--- src/rtl/jk_pattern_driver.sv ---
// rtl/jk_pattern_driver.sv - JK flip-flop stimulus generator and q checker
//
// Takes a WIDTH-bit target pattern over a valid/ready handshake, drives an
// external JK flop LSB first with reset/j/k, and checks the returned q two
// cycles after each j/k pair is presented.
//
// Ports:
//   clk, reset          clock, synchronous active-high reset
//   pat_valid/ready     pattern handshake (ready only while idle)
//   pat_data            target q sequence, LSB first
//   ff_reset/j/k        registered stimulus to the external flop
//   ff_q                q returned by the external flop
//   busy, done          transaction in progress / one-cycle completion pulse
//   err, mismatch_cnt   sticky mismatch flag / saturating mismatch count

module jk_pattern_driver #(
  parameter int WIDTH = 8,
  parameter int MODE  = 0,
  parameter int CNT_W = 6
) (
  input  logic             clk,
  input  logic             reset,
  input  logic             pat_valid,
  output logic             pat_ready,
  input  logic [WIDTH-1:0] pat_data,
  output logic             ff_reset,
  output logic             ff_j,
  output logic             ff_k,
  input  logic             ff_q,
  output logic             busy,
  output logic             done,
  output logic             err,
  output logic [CNT_W-1:0] mismatch_cnt
);

  localparam int IDX_W = $clog2(WIDTH + 1);

  typedef enum logic [1:0] {IDLE, INIT, DRIVE, DRAIN} state_t;

  state_t state, next_state;

  logic [WIDTH-1:0] shreg;
  logic [IDX_W-1:0] idx;
  logic             exp_q;
  logic [1:0]       pipe_t;
  logic [1:0]       pipe_v;

  logic accept;
  logic present;
  logic bit_t;
  logic nxt_j;
  logic nxt_k;

  always_ff @(posedge clk) begin
    if (reset) begin
      state <= IDLE;
    end else begin
      state <= next_state;
    end
  end

  // The j/k pair registered on the edge leaving INIT carries bit 0, so DRIVE
  // spends WIDTH cycles showing bits 0..WIDTH-1; idx counts bits issued.
  always_comb begin
    next_state = state;
    accept     = 1'b0;
    present    = 1'b0;
    bit_t      = shreg[0];
    nxt_j      = 1'b0;
    nxt_k      = 1'b0;
    case (state)
      IDLE: begin
        if (pat_valid && pat_ready) begin
          accept     = 1'b1;
          next_state = INIT;
        end
      end
      INIT: begin
        present    = 1'b1;
        next_state = DRIVE;
      end
      DRIVE: begin
        if (idx == IDX_W'(WIDTH)) begin
          next_state = DRAIN;
        end else begin
          present = 1'b1;
        end
      end
      DRAIN: begin
        if (idx == IDX_W'(1)) begin
          next_state = IDLE;
        end
      end
      default: next_state = IDLE;
    endcase

    // Excitation uses the modelled q (exp_q), never ff_q.
    if (present) begin
      if (MODE == 0) begin
        nxt_j = bit_t;
        nxt_k = ~bit_t;
      end else begin
        nxt_j = bit_t ^ exp_q;
        nxt_k = bit_t ^ exp_q;
      end
    end
  end

  always_ff @(posedge clk) begin
    if (reset) begin
      pat_ready    <= 1'b1;
      ff_reset     <= 1'b1;
      ff_j         <= 1'b0;
      ff_k         <= 1'b0;
      busy         <= 1'b0;
      done         <= 1'b0;
      err          <= 1'b0;
      mismatch_cnt <= '0;
      shreg        <= '0;
      idx          <= '0;
      exp_q        <= 1'b0;
      pipe_t       <= '0;
      pipe_v       <= '0;
    end else begin
      pat_ready <= (next_state == IDLE);
      busy      <= (next_state != IDLE);
      ff_reset  <= (next_state == INIT);
      ff_j      <= nxt_j;
      ff_k      <= nxt_k;
      done      <= (state == DRAIN) && (next_state == IDLE);

      // Stage 1 holds the target pushed two edges ago, which is what the
      // flop should show now (one edge to sample j/k, one to read q back).
      pipe_t <= {pipe_t[0], bit_t};
      pipe_v <= {pipe_v[0], present};

      if (present) begin
        exp_q <= bit_t;
        shreg <= shreg >> 1;
        idx   <= idx + IDX_W'(1);
      end else if (state == DRIVE) begin
        idx <= '0;
      end else if (state == DRAIN) begin
        idx <= idx + IDX_W'(1);
      end

      if (pipe_v[1] && (ff_q != pipe_t[1])) begin
        err <= 1'b1;
        if (mismatch_cnt != {CNT_W{1'b1}}) begin
          mismatch_cnt <= mismatch_cnt + CNT_W'(1);
        end
      end

      if (accept) begin
        shreg        <= pat_data;
        idx          <= '0;
        exp_q        <= 1'b0;
        err          <= 1'b0;
        mismatch_cnt <= '0;
      end
    end
  end

endmodule

--- config.mk ---
export PLATFORM = ihp-sg13g2
export DESIGN_NAME = jk_pattern_driver
export DESIGN_NICKNAME = d
export VERILOG_FILES = /design/src/rtl/jk_pattern_driver.sv
export SDC_FILE = /design/constraint.sdc
export NUM_CORES = 1
export LEC_CHECK = 0
export BUFFER_PORTS_ARGS = -buffer_cell sg13g2_buf_2
export CORE_ASPECT_RATIO = 1.4
export CORE_MARGIN = 20
export CORE_UTILIZATION = 51
export CTS_CLUSTER_DIAMETER = 50
export DETAILED_ROUTE_END_ITERATION = 8
export PLACE_DENSITY = 0.77
export RECOVER_POWER = 50
export SYNTH_ARGS = -nofsm -noshare
export SYNTH_HDL_FRONTEND = slang
export SYNTH_SLANG_ARGS = --single-unit
--- constraint.sdc ---
create_clock -name clk -period 0.9 [get_ports clk]
set_input_delay 0 -clock clk [delete_from_list [all_inputs] [get_ports clk]]
set_output_delay 0 -clock clk [all_outputs]
set_load 0.01 [all_outputs]
==> results of run 1 <==
[area by class of cell]
| type | count | area, sq um |
|---|---|---|
| Fill cell | 285 | 1720 |
| Inverter | 6 | 38.1 |
| Tie cell | 31 | 225 |
| Clock buffer | 9 | 131 |
| Sequential cell | 31 | 1520 |
| Clock inverter | 1 | 5.44 |
| Timing Repair Buffer | 66 | 572 |
| Multi-Input combinational cell | 130 | 1380 |
[cells in the mapped netlist (all sizes together)]
master / count / share of area, %
a21o: 7 / 3.0
a21oi: 8 / 2.8
a221oi: 1 / 0.49
and2: 6 / 1.8
and3: 1 / 0.43
and4: 1 / 0.49
buf: 8 / 3.6
dfrbpq: 31 / 51
inv: 6 / 1.2
mux2: 10 / 6.1
nand2: 5 / 1.2
nand2b: 9 / 2.7
nand3: 3 / 0.91
nand3b: 1 / 0.43
nand4: 6 / 2.2
nor2: 34 / 8.4
nor2b: 9 / 2.9
nor3: 3 / 0.91
nor4: 7 / 2.6
o21ai: 11 / 3.4
or2: 3 / 0.91
or3: 1 / 0.43
tiehi: 1 / 0.24
xnor2: 1 / 0.49
xor2: 3 / 1.5
[state kept, by name (all words and copies together) (netlist names)]
name,cells
ff_k,1
ff_reset,1
ff_j,1
shreg,8
busy,1
pipe_v,2
done,1
state,2
pat_ready,1
idx,4
err,1
pipe_t,2
mismatch_cnt,6
[worst register-to-register path, delay by kind of cell, from the launching register on]
kind | cells | stage delay, ps
buffers and inverters | 1 | 150
flip-flops | 1 | 180
AND/OR/NAND/NOR | 3 | 290
AO/OA/AOI/OAI | 1 | 200
[what timing repair did]
action	CTS	global route
setup endpoints to repair	15	26
endpoints found under the hold margin	1	0
gates resized for setup	1	15
pin swaps	7	10
hold buffers	1	0
setup buffers	5	3
[metal layers]
layer,track usage [%],vias to the layer above,routed length (microns)
Metal1,-,798,-
Metal2,16.3,590,3360
Metal3,7.17,35,1870
Metal4,0,0,157
Metal5,0,-,0
[final timing paths]
| path | endpoint | slack [ps] |
|---|---|---|
| worst min register to register | pipe_v[1]$_SDFF_PP0_ | 260 |
| worst min-delay path | shreg[1]$_SDFFE_PP0P_ | 30 |
| worst max register to register | shreg[5]$_SDFFE_PP0P_ | -50 |
| worst max-delay path | shreg[5]$_SDFFE_PP0P_ | -50 |
[cell families after synthesis]
logic type | count (synthesis) | share of synthesized area (%)
multiplexers | 10 | 6.09
flip-flops | 31 | 51.0
AND/OR/NAND/NOR | 89 | 26.3
XOR/XNOR | 4 | 1.95
AO/OA/AOI/OAI | 27 | 9.63
buffers and inverters | 14 | 4.75
other | 1 | 0.244
[through the flow]
| stage | setup WS (ps) | hold slack [ps] | TNS, ps | instances |
|---|---|---|---|---|
| 2_1_floorplan | 67.8 | 107 | 0 | 206 |
| 3_3_place_gp | -11.5 | 187 | -47.5 | 257 |
| 3_5_place_dp | -50.8 | 182 | -201 | 257 |
| 4_1_cts | -45.5 | 18.8 | -303 | 273 |
| 5_1_grt | -129 | 28.0 | -995 | 274 |
| 6_report | -54.8 | 31.6 | -269 | 274 |
[power breakdown]
part	total, uW	switching, uW	internal (uW)
clock network	672	304	368
registers	2030	52.4	1980
logic	425	199	226
total	3130	555	2570
==> metrics.md, run 1 <==
| Metric | Value |
|---|---|
| HP Start | reset |
| Initial drt markers | a little under 90 |
| Io pins | 25 |
| Cts bufs inserted | 9 |
| CP Depth | 5 |
| Max_slew headroom | roughly 90% |
| Number of setup violations in the final report | 9 |
| Syn-to-layout area delta | 30.1% |
| Total Power | around 3100 uW |
| Clock sinks | 31 |
| Pins Over Slew Limit | 0 |
| Crit path cell chain | nand2b_1 -> o21ai_1 -> buf_2 -> nor2_1 -> nor4_2 |
| Die H | between 100 and 150 microns |
| Most frequent cells in the layout | 43 x buf_1, 31 x tiehi, 29 x nor2_1, 29 x dfrbpq_1, 19 x buf_2 |
| Detailed Place HPWL | 4.09 mm |
| Slew @ Worst Pin | between 150 and 200 ps |
| Flops & latches, synth | 31 |
| Post-layout util | a little under 70% |
| Pleak | approximately 0.13 uW |
| R2R depth | 5 |
| Clock skew | around 4.4 ps |
| CP Launch Point | idx[2]$_SDFFE_PP0P_ |
| H-tree depth | 3 |
| Pin count of the biggest net entering global routing | 9 |
| GRT overflow | 0 |
| Failing checks | setup timing |
| Period utilization | 106% |
| Wire per inst | just under 20 microns |
| WHS Path Cells | 3 |
| Finished layout cell area | 0.00387 sq mm |
| Overall Global Routing Usage | ~5.6% |
| Max Clk Rate | between 1000 and 1500 MHz |
| Syn Inst Count | ~180 |
| Slowest cell delay on critical path | 200 ps |
| Number of diodes | 0 |
| CP arrival | just over 1000 ps |
| HP Class | input port to flop |
| Placer Congestion | a little under 0.5 |
| First-pass GRT wire length | 8.29 mm |
| Max stage delay cell, worst path | o21ai_1 |
| Crit Path Class | flop to flop |
| Die Area | 0.0136 sq mm |
| Vias in the first global route | between 1000 and 1500 |
| Initial Utilization | 53.2% |
| Die width | between 100 and 150 microns |
| CTS tree | done |
| Pre-antenna DRT Iters | 4 |
| Hold Violations, Final | 0 |
| Synth warnings | 1 |
| Syn Std Cell Area | 0.00298 sq mm |
| Max-fanout violation count | 0 |
| Status | finished with violations |
| RSZ-0062 raised after global routing | true |
| Routed vias/inst | ~5.2 |
| Worst vdd ir | about 7.9 mV |
| WP data required | 970 ps |
| Reg-to-Reg Start | idx[2]$_SDFFE_PP0P_ |
| Clock slew at reported path FFs | 40 ps |
| Commonest non-fill, non-tap cell in the layout | buf_1 |
| Share of post-route cells with drive strength above 1 | 17.9% |
| Num tapcells | 0 |
| Crit start category | flop |
| Drt total wl | about 5.4 mm |
| Antenna violation net count after detailed routing | 0 |
| DRC | 0 |
| Crit Path Max Fanout | 4 |
| Initial antenna violation count | 0 |
| Via count | about 1400 |
| Period minus WS final | 955 ps |
| Area of the core | about 0.0056 sq mm |
| Syn_area_per_cell | around 17 sq um |
| Rows | 23 |
| Power Dens Cells | roughly 800 mW/mm^2 |
| Number of I/O port buffers | 24 |
| Clk Latency, worst-skew pair | around 210 ps |
| Critical path's top delay family | simple AND/OR/NAND/NOR gates |
| Fin nets | ~290 |
| Critical path capture point type | flop |
| DP Area | 0.00360 sq mm |
| Clock Path Buffers | 2 |
| Max-cap violations | 0 |
| Buf/Inv on CP | 1 |
| Clk root buf | buf_4 |
| Unique masters post-synth | 32 |
| Seq/Total Area, Yosys | 51.0% |
| Final Worst Setup Slack | -54.8 ps |
No activity file was read; power rests on OpenSTA's default activity.
==> inputs of run 2 (changes only) <==
==> constraint.sdc (replaced) <==
create_clock -name clk -period 0.9 [get_ports clk]
set_input_delay 0.135 -clock clk [delete_from_list [all_inputs] [get_ports clk]]
set_output_delay 0.135 -clock clk [all_outputs]
set_load 0.01 [all_outputs]
==> run 2 against run 1 <==
  * The flow still finishes with violations (setup timing)
  * Final cell count fell by 0.36%
  * Total power up 0.22%
  * Sequential power about the same
  * First-iteration DRC count down 3.4%
  * Sequential share of layout area grew 0.084 points
  * Final area about the same
  * Clock power is 1% higher
  * Wire length is 1.7% lower
  * Hold slack improved by 65 ps
  * Clock-buffer cell count is the same
  * Clock skew rose by 0.81 ps
  * Sequential cell count unchanged
==> metrics.md, run 2 (synthesized netlist as in run 1, its figures left out) <==
| Metric | Value |
|---|---|
| Cell-internal power | 2570 uW (about the same) |
| GRT busiest layer | Metal2 (unchanged) |
| Syn-to-layout area delta | 30.0% (was 30.1%) |
| Crit Path Max Fanout | 7 (was 4) |
| Status | finished with violations (unchanged) |
| Die Area | 0.0136 sq mm (unchanged) |
| Clock Path Buffers | 2 (unchanged) |
| Clock slew at reported path FFs | 40 ps (about the same) |
| WP data required | 1010 ps (was 970 ps) |
| Clk root buf | buf_4 (unchanged) |
| Wire per inst | 19.4 microns (was 19.7 microns) |
| Die width | 105 microns (unchanged) |
| Number of I/O port buffers | 24 (unchanged) |
| Initial Utilization | 53.2% (unchanged) |
| Post-layout util | 69.2% (was 69.3%) |
| HP Class | input port to flop (unchanged) |
| Max reg flops | 8 (unchanged) |
| Max-cap violations | 0 (unchanged) |
| Power Dens Cells | 810 mW/mm^2 (was 807 mW/mm^2) |
| Critical path capture point type | flop (unchanged) |
| Crit start category | flop (unchanged) |
| First-pass GRT wire length | 8.11 mm (was 8.29 mm) |
| Clock skew | 5.23 ps (was 4.42 ps) |
| Drt total wl | 5.29 mm (was 5.39 mm) |
| Routed vias/inst | 5.20 (was 5.19) |
| Metal3 GRT Util | 6.96% (was 7.17%) |
| Hold path endpoint | shreg[7]$_SDFFE_PP0P_ (was shreg[1]$_SDFFE_PP0P_) |
| Period utilization | 101% (was 106%) |
| HP Start | pat_data[7] (was reset) |
| CP Launch Point | idx[1]$_SDFFE_PP0P_ (was idx[2]$_SDFFE_PP0P_) |
| Reg-to-Reg Start | idx[1]$_SDFFE_PP0P_ (was idx[2]$_SDFFE_PP0P_) |
| H-tree depth | 3 (unchanged) |
| Num tapcells | 0 (unchanged) |
| Failing checks | setup timing (unchanged) |
| WHS Path Cells | 3 (unchanged) |
| R2r endpoint | shreg[3]$_SDFFE_PP0P_ (was shreg[5]$_SDFFE_PP0P_) |
| Max_slew headroom | 93.9% (was 92.3%) |
| Top reg by flops | shreg (unchanged) |
| Crit Path Class | flop to flop (unchanged) |
| R2R depth | 5 (unchanged) |
| Top flop regs | shreg (8), mismatch_cnt (6), idx (4) (unchanged) |
| DRC | 0 (unchanged) |
| Io pins | 25 (unchanged) |
| Part of the power in registers | 64.7% (was 64.9%) |
| Number of diodes | 0 (unchanged) |
| Clock sinks | 31 (unchanged) |
| Global routing Metal2 resource utilization | 16.5% (was 16.3%) |
| Initial antenna violation count | 0 (unchanged) |
| Number of setup violations in the final report | 1 (was 9) |
| Commonest non-fill, non-tap cell in the layout | buf_1 (unchanged) |
| Overall Global Routing Usage | 5.57% (was 5.59%) |
| Pin count of the biggest net entering global routing | 9 (unchanged) |
| Antenna violation net count after detailed routing | 0 (unchanged) |
| Combinational Power Share | 13.5% (was 13.6%) |
| Sw Pwr | 564 uW (was 555 uW) |
| Reg2reg setup slack | -10 ps (was -50 ps) |
| Hold Violations, Final | 0 (unchanged) |
| Max Clk Rate | 1100 MHz (was 1050 MHz) |
| Detailed Place HPWL | 3.92 mm (was 4.09 mm) |
| Rows | 23 (unchanged) |
| Pins Over Slew Limit | 0 (unchanged) |
| Final Worst Setup Slack | -9.52 ps (was -54.8 ps) |
| Initial drt markers | 84 (was 87) |
| Max-fanout violation count | 0 (unchanged) |
| Fin nets | 286 (was 287) |
| Pre-antenna DRT Iters | 4 (unchanged) |
| Placer Congestion | 0.490 (was 0.493) |
| Pleak | 0.128 uW (was 0.126 uW) |
| GRT overflow | 0 (unchanged) |
| Hold buffers post-CTS | 0 (was 1) |
| Slew @ Worst Pin | 154 ps (was 194 ps) |
| Clk pwr share | 21.7% (was 21.5%) |
| FILL cells | 277 (was 285) |
| CP arrival | 1020 ps (was 1030 ps) |
| RSZ-0062 raised after global routing | true (unchanged) |
| Die H | 130 microns (unchanged) |
| Via count | 1420 (was 1423) |
| Most frequent cells in the layout | 41 x buf_1, 31 x tiehi, 29 x nor2_1, 28 x dfrbpq_1, 20 x buf_2 (was 43 x buf_1, 31 x tiehi, 29 x nor2_1, 29 x dfrbpq_1, 19 x buf_2) |
| Area of the core | 0.00559 sq mm (unchanged) |
| Worst vdd ir | 5.90 mV (was 7.90 mV) |
| Cts bufs inserted | 9 (unchanged) |
| CTS tree | done (unchanged) |
| Metal4 GRT Util | 0% (unchanged) |
| Clk Latency, worst-skew pair | 220 ps (was 210 ps) |
| Sw Ratio | 18.0% (was 17.8%) |
| Setup TNS Final | -9.52 ps (was -269 ps) |
| Vias in the first global route | 1338 (was 1410) |
| Period minus WS final | 910 ps (was 955 ps) |
| Share of post-route cells with drive strength above 1 | 19.8% (was 17.9%) |
run 2: worst max path at each step:
stage / to / slack (ps)
floorplan: mismatch_cnt[3]$_SDFFE_PP0P_ / 70
global placement: shreg[4]$_SDFFE_PP0P_ / 9
detailed placement: mismatch_cnt[3]$_SDFFE_PP0P_ / -1
CTS: shreg[4]$_SDFFE_PP0P_ / 0.4
global route: shreg[3]$_SDFFE_PP0P_ / -60
finish: shreg[3]$_SDFFE_PP0P_ / -10
run 2: final cells by class:
class	instances	area, sq um	share of cell area (%)
Inverter	6	38.1	0.985
Sequential cell	31	1520	39.4
Clock inverter	1	5.44	0.141
Timing Repair Buffer	65	564	14.6
Multi-Input combinational cell	130	1380	35.7
Clock buffer	9	131	3.38
Tie cell	31	225	5.81
run 2: metal layers:
metal | up-vias | routed length [microns]
Metal1 | 792 | -
Metal2 | 586 | 3240
Metal3 | 42 | 1830
Metal4 | 0 | 218
Metal5 | - | 0
run 2: power by group through the flow:
stage,logic [uW],clock network (uW),registers (uW)
floorplan,262,0,2040
global placement,376,0,2040
detailed placement,384,0,2040
CTS,386,700,2020
global route,460,763,2030
finish,424,681,2030
run 2: per-stage QoR:
stage	setup WS [ps]	instances	instance area, sq um	total power (uW)	hold WS, ps
3_5_place_dp	-1.20	258	3620	2430	249
3_3_place_gp	8.83	258	3620	2420	248
5_1_grt	-57.9	273	3870	3260	88.3
6_report	-9.52	273	3870	3130	96.6
4_1_cts	0.426	268	3750	3110	92.6
2_1_floorplan	67.8	206	3200	2300	242
run 2: repair_timing:
item	in CTS	in global routing
endpoints found under the setup margin	4	22
hold endpoints to repair	0	0
setup buffers	0	5
gates cloned	0	0
gates resized for setup	1	18
pin swaps	0	12
run 2: critical path: stages, from the launching register on:
cell,delay [ps]
dfrbpq_1,180
or2_1,120
buf_1,80
or3_2,250
nor2_1,110
nor4_2,60
==> inputs of run 3 (changes only) <==
--- a/config.mk
+++ b/config.mk
@@ -7,7 +7,6 @@
 export LEC_CHECK = 0
 export BUFFER_PORTS_ARGS = -buffer_cell sg13g2_buf_2
 export CORE_ASPECT_RATIO = 1.4
-export CORE_MARGIN = 20
 export CORE_UTILIZATION = 51
 export CTS_CLUSTER_DIAMETER = 50
 export DETAILED_ROUTE_END_ITERATION = 8
==> run 3 against run 2 <==
  * The flow still finishes with violations (setup timing)
  * Clock-buffer cell count unchanged
  * Total power decreased by 0.79%
  * Non-clock buffer count increased by 7
==> metrics.md, run 3 (synthesized netlist as in run 1, its figures left out) <==
| Metric | Value |
|---|---|
| Rows | 23 (unchanged) |
| H-tree depth | 3 (unchanged) |
| Period minus WS final | 928 ps (was 910 ps) |
| Clock Path Buffers | 2 (unchanged) |
| Clk Latency, worst-skew pair | 220 ps (about the same) |
| Final Worst Setup Slack | -27.9 ps (was -9.52 ps) |
| Pre-antenna DRT Iters | 4 (unchanged) |
| Combinational Power Share | 13.2% (was 13.5%) |
| Failing checks | setup timing (unchanged) |
| Status | finished with violations (unchanged) |
| Fin nets | 293 (was 286) |
| Num tapcells | 0 (unchanged) |
| Critical path capture point type | flop (unchanged) |
| Sw Pwr | 546 uW (was 564 uW) |
| Clk root buf | buf_4 (unchanged) |
| Crit Path Class | flop to flop (unchanged) |
| Pins Over Slew Limit | 0 (unchanged) |
| Period utilization | 103% (was 101%) |
| WP data required | 980 ps (was 1010 ps) |
| Die Area | 0.0125 sq mm (was 0.0136 sq mm) |
| Slowest cell delay on critical path | 180 ps (was 250 ps) |
| CTS tree | done (unchanged) |
| Max_slew headroom | 93.6% (was 93.9%) |
| Crit path cell chain | or2_1 -> o21ai_1 -> buf_4 -> nor2_1 -> nor4_2 (was or2_1 -> buf_1 -> or3_2 -> nor2_1 -> nor4_2) |
| GRT overflow | 0 (unchanged) |
| Area of the core | 0.00555 sq mm (was 0.00559 sq mm) |
| Number of setup violations in the final report | 5 (was 1) |
| First-pass GRT wire length | 8.42 mm (was 8.11 mm) |
| Top reg by flops | shreg (unchanged) |
| Clock skew | 3.33 ps (was 5.23 ps) |
| RSZ-0062 raised after global routing | true (unchanged) |
| Syn-to-layout area delta | 31.1% (was 30.0%) |
| Wire per inst | 18.1 microns (was 19.4 microns) |
| Overall Global Routing Usage | 6.20% (was 5.57%) |
| Cts bufs inserted | 9 (unchanged) |
| Drt total wl | 5.06 mm (was 5.29 mm) |
| Metal2 wire length | 3.15 mm (was 3.24 mm) |
| Max Clk Rate | 1080 MHz (was 1100 MHz) |
| Most frequent cells in the layout | 48 x buf_1, 31 x tiehi, 28 x dfrbpq_1, 27 x nor2_1, 22 x buf_2 (was 41 x buf_1, 31 x tiehi, 29 x nor2_1, 28 x dfrbpq_1, 20 x buf_2) |
| Cell-internal power | 2560 uW (was 2570 uW) |
| Detailed Place HPWL | 3.92 mm (about the same) |
| Placer Congestion | 0.479 (was 0.490) |
| DP Area | 0.00361 sq mm (was 0.00362 sq mm) |
| Slew @ Worst Pin | 161 ps (was 154 ps) |
| DR top layer | Metal4 (unchanged) |
| Sw Ratio | 17.6% (was 18.0%) |
| Max reg flops | 8 (unchanged) |
| Worst vdd ir | 6.22 mV (was 5.90 mV) |
| WL Metal4 | 146 microns (was 218 microns) |
| Max-cap violations | 0 (unchanged) |
| Commonest non-fill, non-tap cell in the layout | buf_1 (unchanged) |
| Initial Utilization | 53.6% (was 53.2%) |
| Io pins | 25 (unchanged) |
| Routed vias/inst | 5.00 (was 5.20) |
| Top flop regs | shreg (8), mismatch_cnt (6), idx (4) (unchanged) |
| Vias in the first global route | 1419 (was 1338) |
| Post-layout util | 70.3% (was 69.2%) |
| DR WL Metal3 | 1.76 mm (was 1.83 mm) |
| Via count | 1399 (was 1420) |
| DRC | 0 (unchanged) |
| Clk pwr share | 21.5% (was 21.7%) |
| Part of the power in registers | 65.3% (was 64.7%) |
| Initial antenna violation count | 0 (unchanged) |
| Number of diodes | 0 (unchanged) |
| Share of post-route cells with drive strength above 1 | 19.6% (was 19.8%) |
| Antenna violation net count after detailed routing | 0 (unchanged) |
| Initial drt markers | 87 (was 84) |
| Pleak | 0.118 uW (was 0.128 uW) |
| Hold buffers post-CTS | 0 (unchanged) |
| Number of I/O port buffers | 24 (unchanged) |
| Clock sinks | 31 (unchanged) |
| Pin count of the biggest net entering global routing | 9 (unchanged) |
| Finished layout cell area | 0.00390 sq mm (was 0.00387 sq mm) |
| Max-fanout violation count | 0 (unchanged) |
| Max stage delay cell, worst path | dfrbpq_1 (was or3_2) |
| Crit Path Max Fanout | 5 (was 7) |
| HP Class | input port to flop (unchanged) |
| Die width | 99.6 microns (was 105 microns) |
| Critical path's top delay family | simple AND/OR/NAND/NOR gates (unchanged) |
| Pre-CTS setup slack | -39.3 ps (was -1.20 ps) |
| Clock slew at reported path FFs | 40 ps (about the same) |
| Power Dens Cells | 796 mW/mm^2 (was 810 mW/mm^2) |
| Hold Violations, Final | 0 (unchanged) |
| CP arrival | 1010 ps (was 1020 ps) |
| Reg2reg setup slack | -30 ps (was -10 ps) |
| Crit start category | flop (unchanged) |
| Buf/Inv on CP | 1 (unchanged) |
| Die H | 125 microns (was 130 microns) |
==> run 3: metrics by stage <==
stage          hold WS, ps  power, uW  std cells  setup TNS [ps]
5_1_grt               97.6       3250        280            -771
2_1_floorplan          242       2300        206               0
4_1_cts               91.7       3100        271           -45.8
6_report              97.2       3110        280           -78.6
3_5_place_dp           253       2420        260            -129
3_3_place_gp           255       2410        260           -3.35
==> run 3: final cells by class <==
class / instances / area [sq um]
inverter: 6 / 34.5
clock buffer: 9 / 131
fill: 290 / 1650
sequential: 31 / 1520
multi-input combinational: 130 / 1400
clock inverter: 1 / 5.44
tie: 31 / 225
timing repair buffer: 72 / 586
==> run 3: power groups by stage <==
stage	Sequential (uW)	Combinational, uW	Clock, uW
after global routing	2040	462	750
after floorplan	2040	262	0
after CTS	2020	384	691
after detailed placement	2040	372	0
final	2030	412	667
after global placement	2040	366	0
==> run 3: per-layer routing <==
metal / track usage [%] / vias to the layer above
Metal5: 0 / -
Metal1: - / 804
Metal4: 0 / 0
Metal3: 7.82 / 22
Metal2: 18.0 / 573
==> run 3: path summary, 6_finish.rpt <==
check / cells past startpoint / startpoint / to
max: 5 / idx[0]$_SDFFE_PP0P_ / shreg[6]$_SDFFE_PP0P_
min: 3 / pat_data[7] / shreg[7]$_SDFFE_PP0P_
max reg2reg: 5 / idx[0]$_SDFFE_PP0P_ / shreg[6]$_SDFFE_PP0P_
min reg2reg: 1 / pipe_v[0]$_SDFF_PP0_ / pipe_v[1]$_SDFF_PP0_
==> run 3: tightest hold or removal path, stage by stage <==
cell	delay, ps
buf_2	60
nand3b_1	40
nand2_1	50
==> run 3: timing repair <==
item	4_1_cts	5_1_grt
setup endpoints to repair	9	23
setup buffers	1	10
pin swaps	2	11
resized for setup	6	14
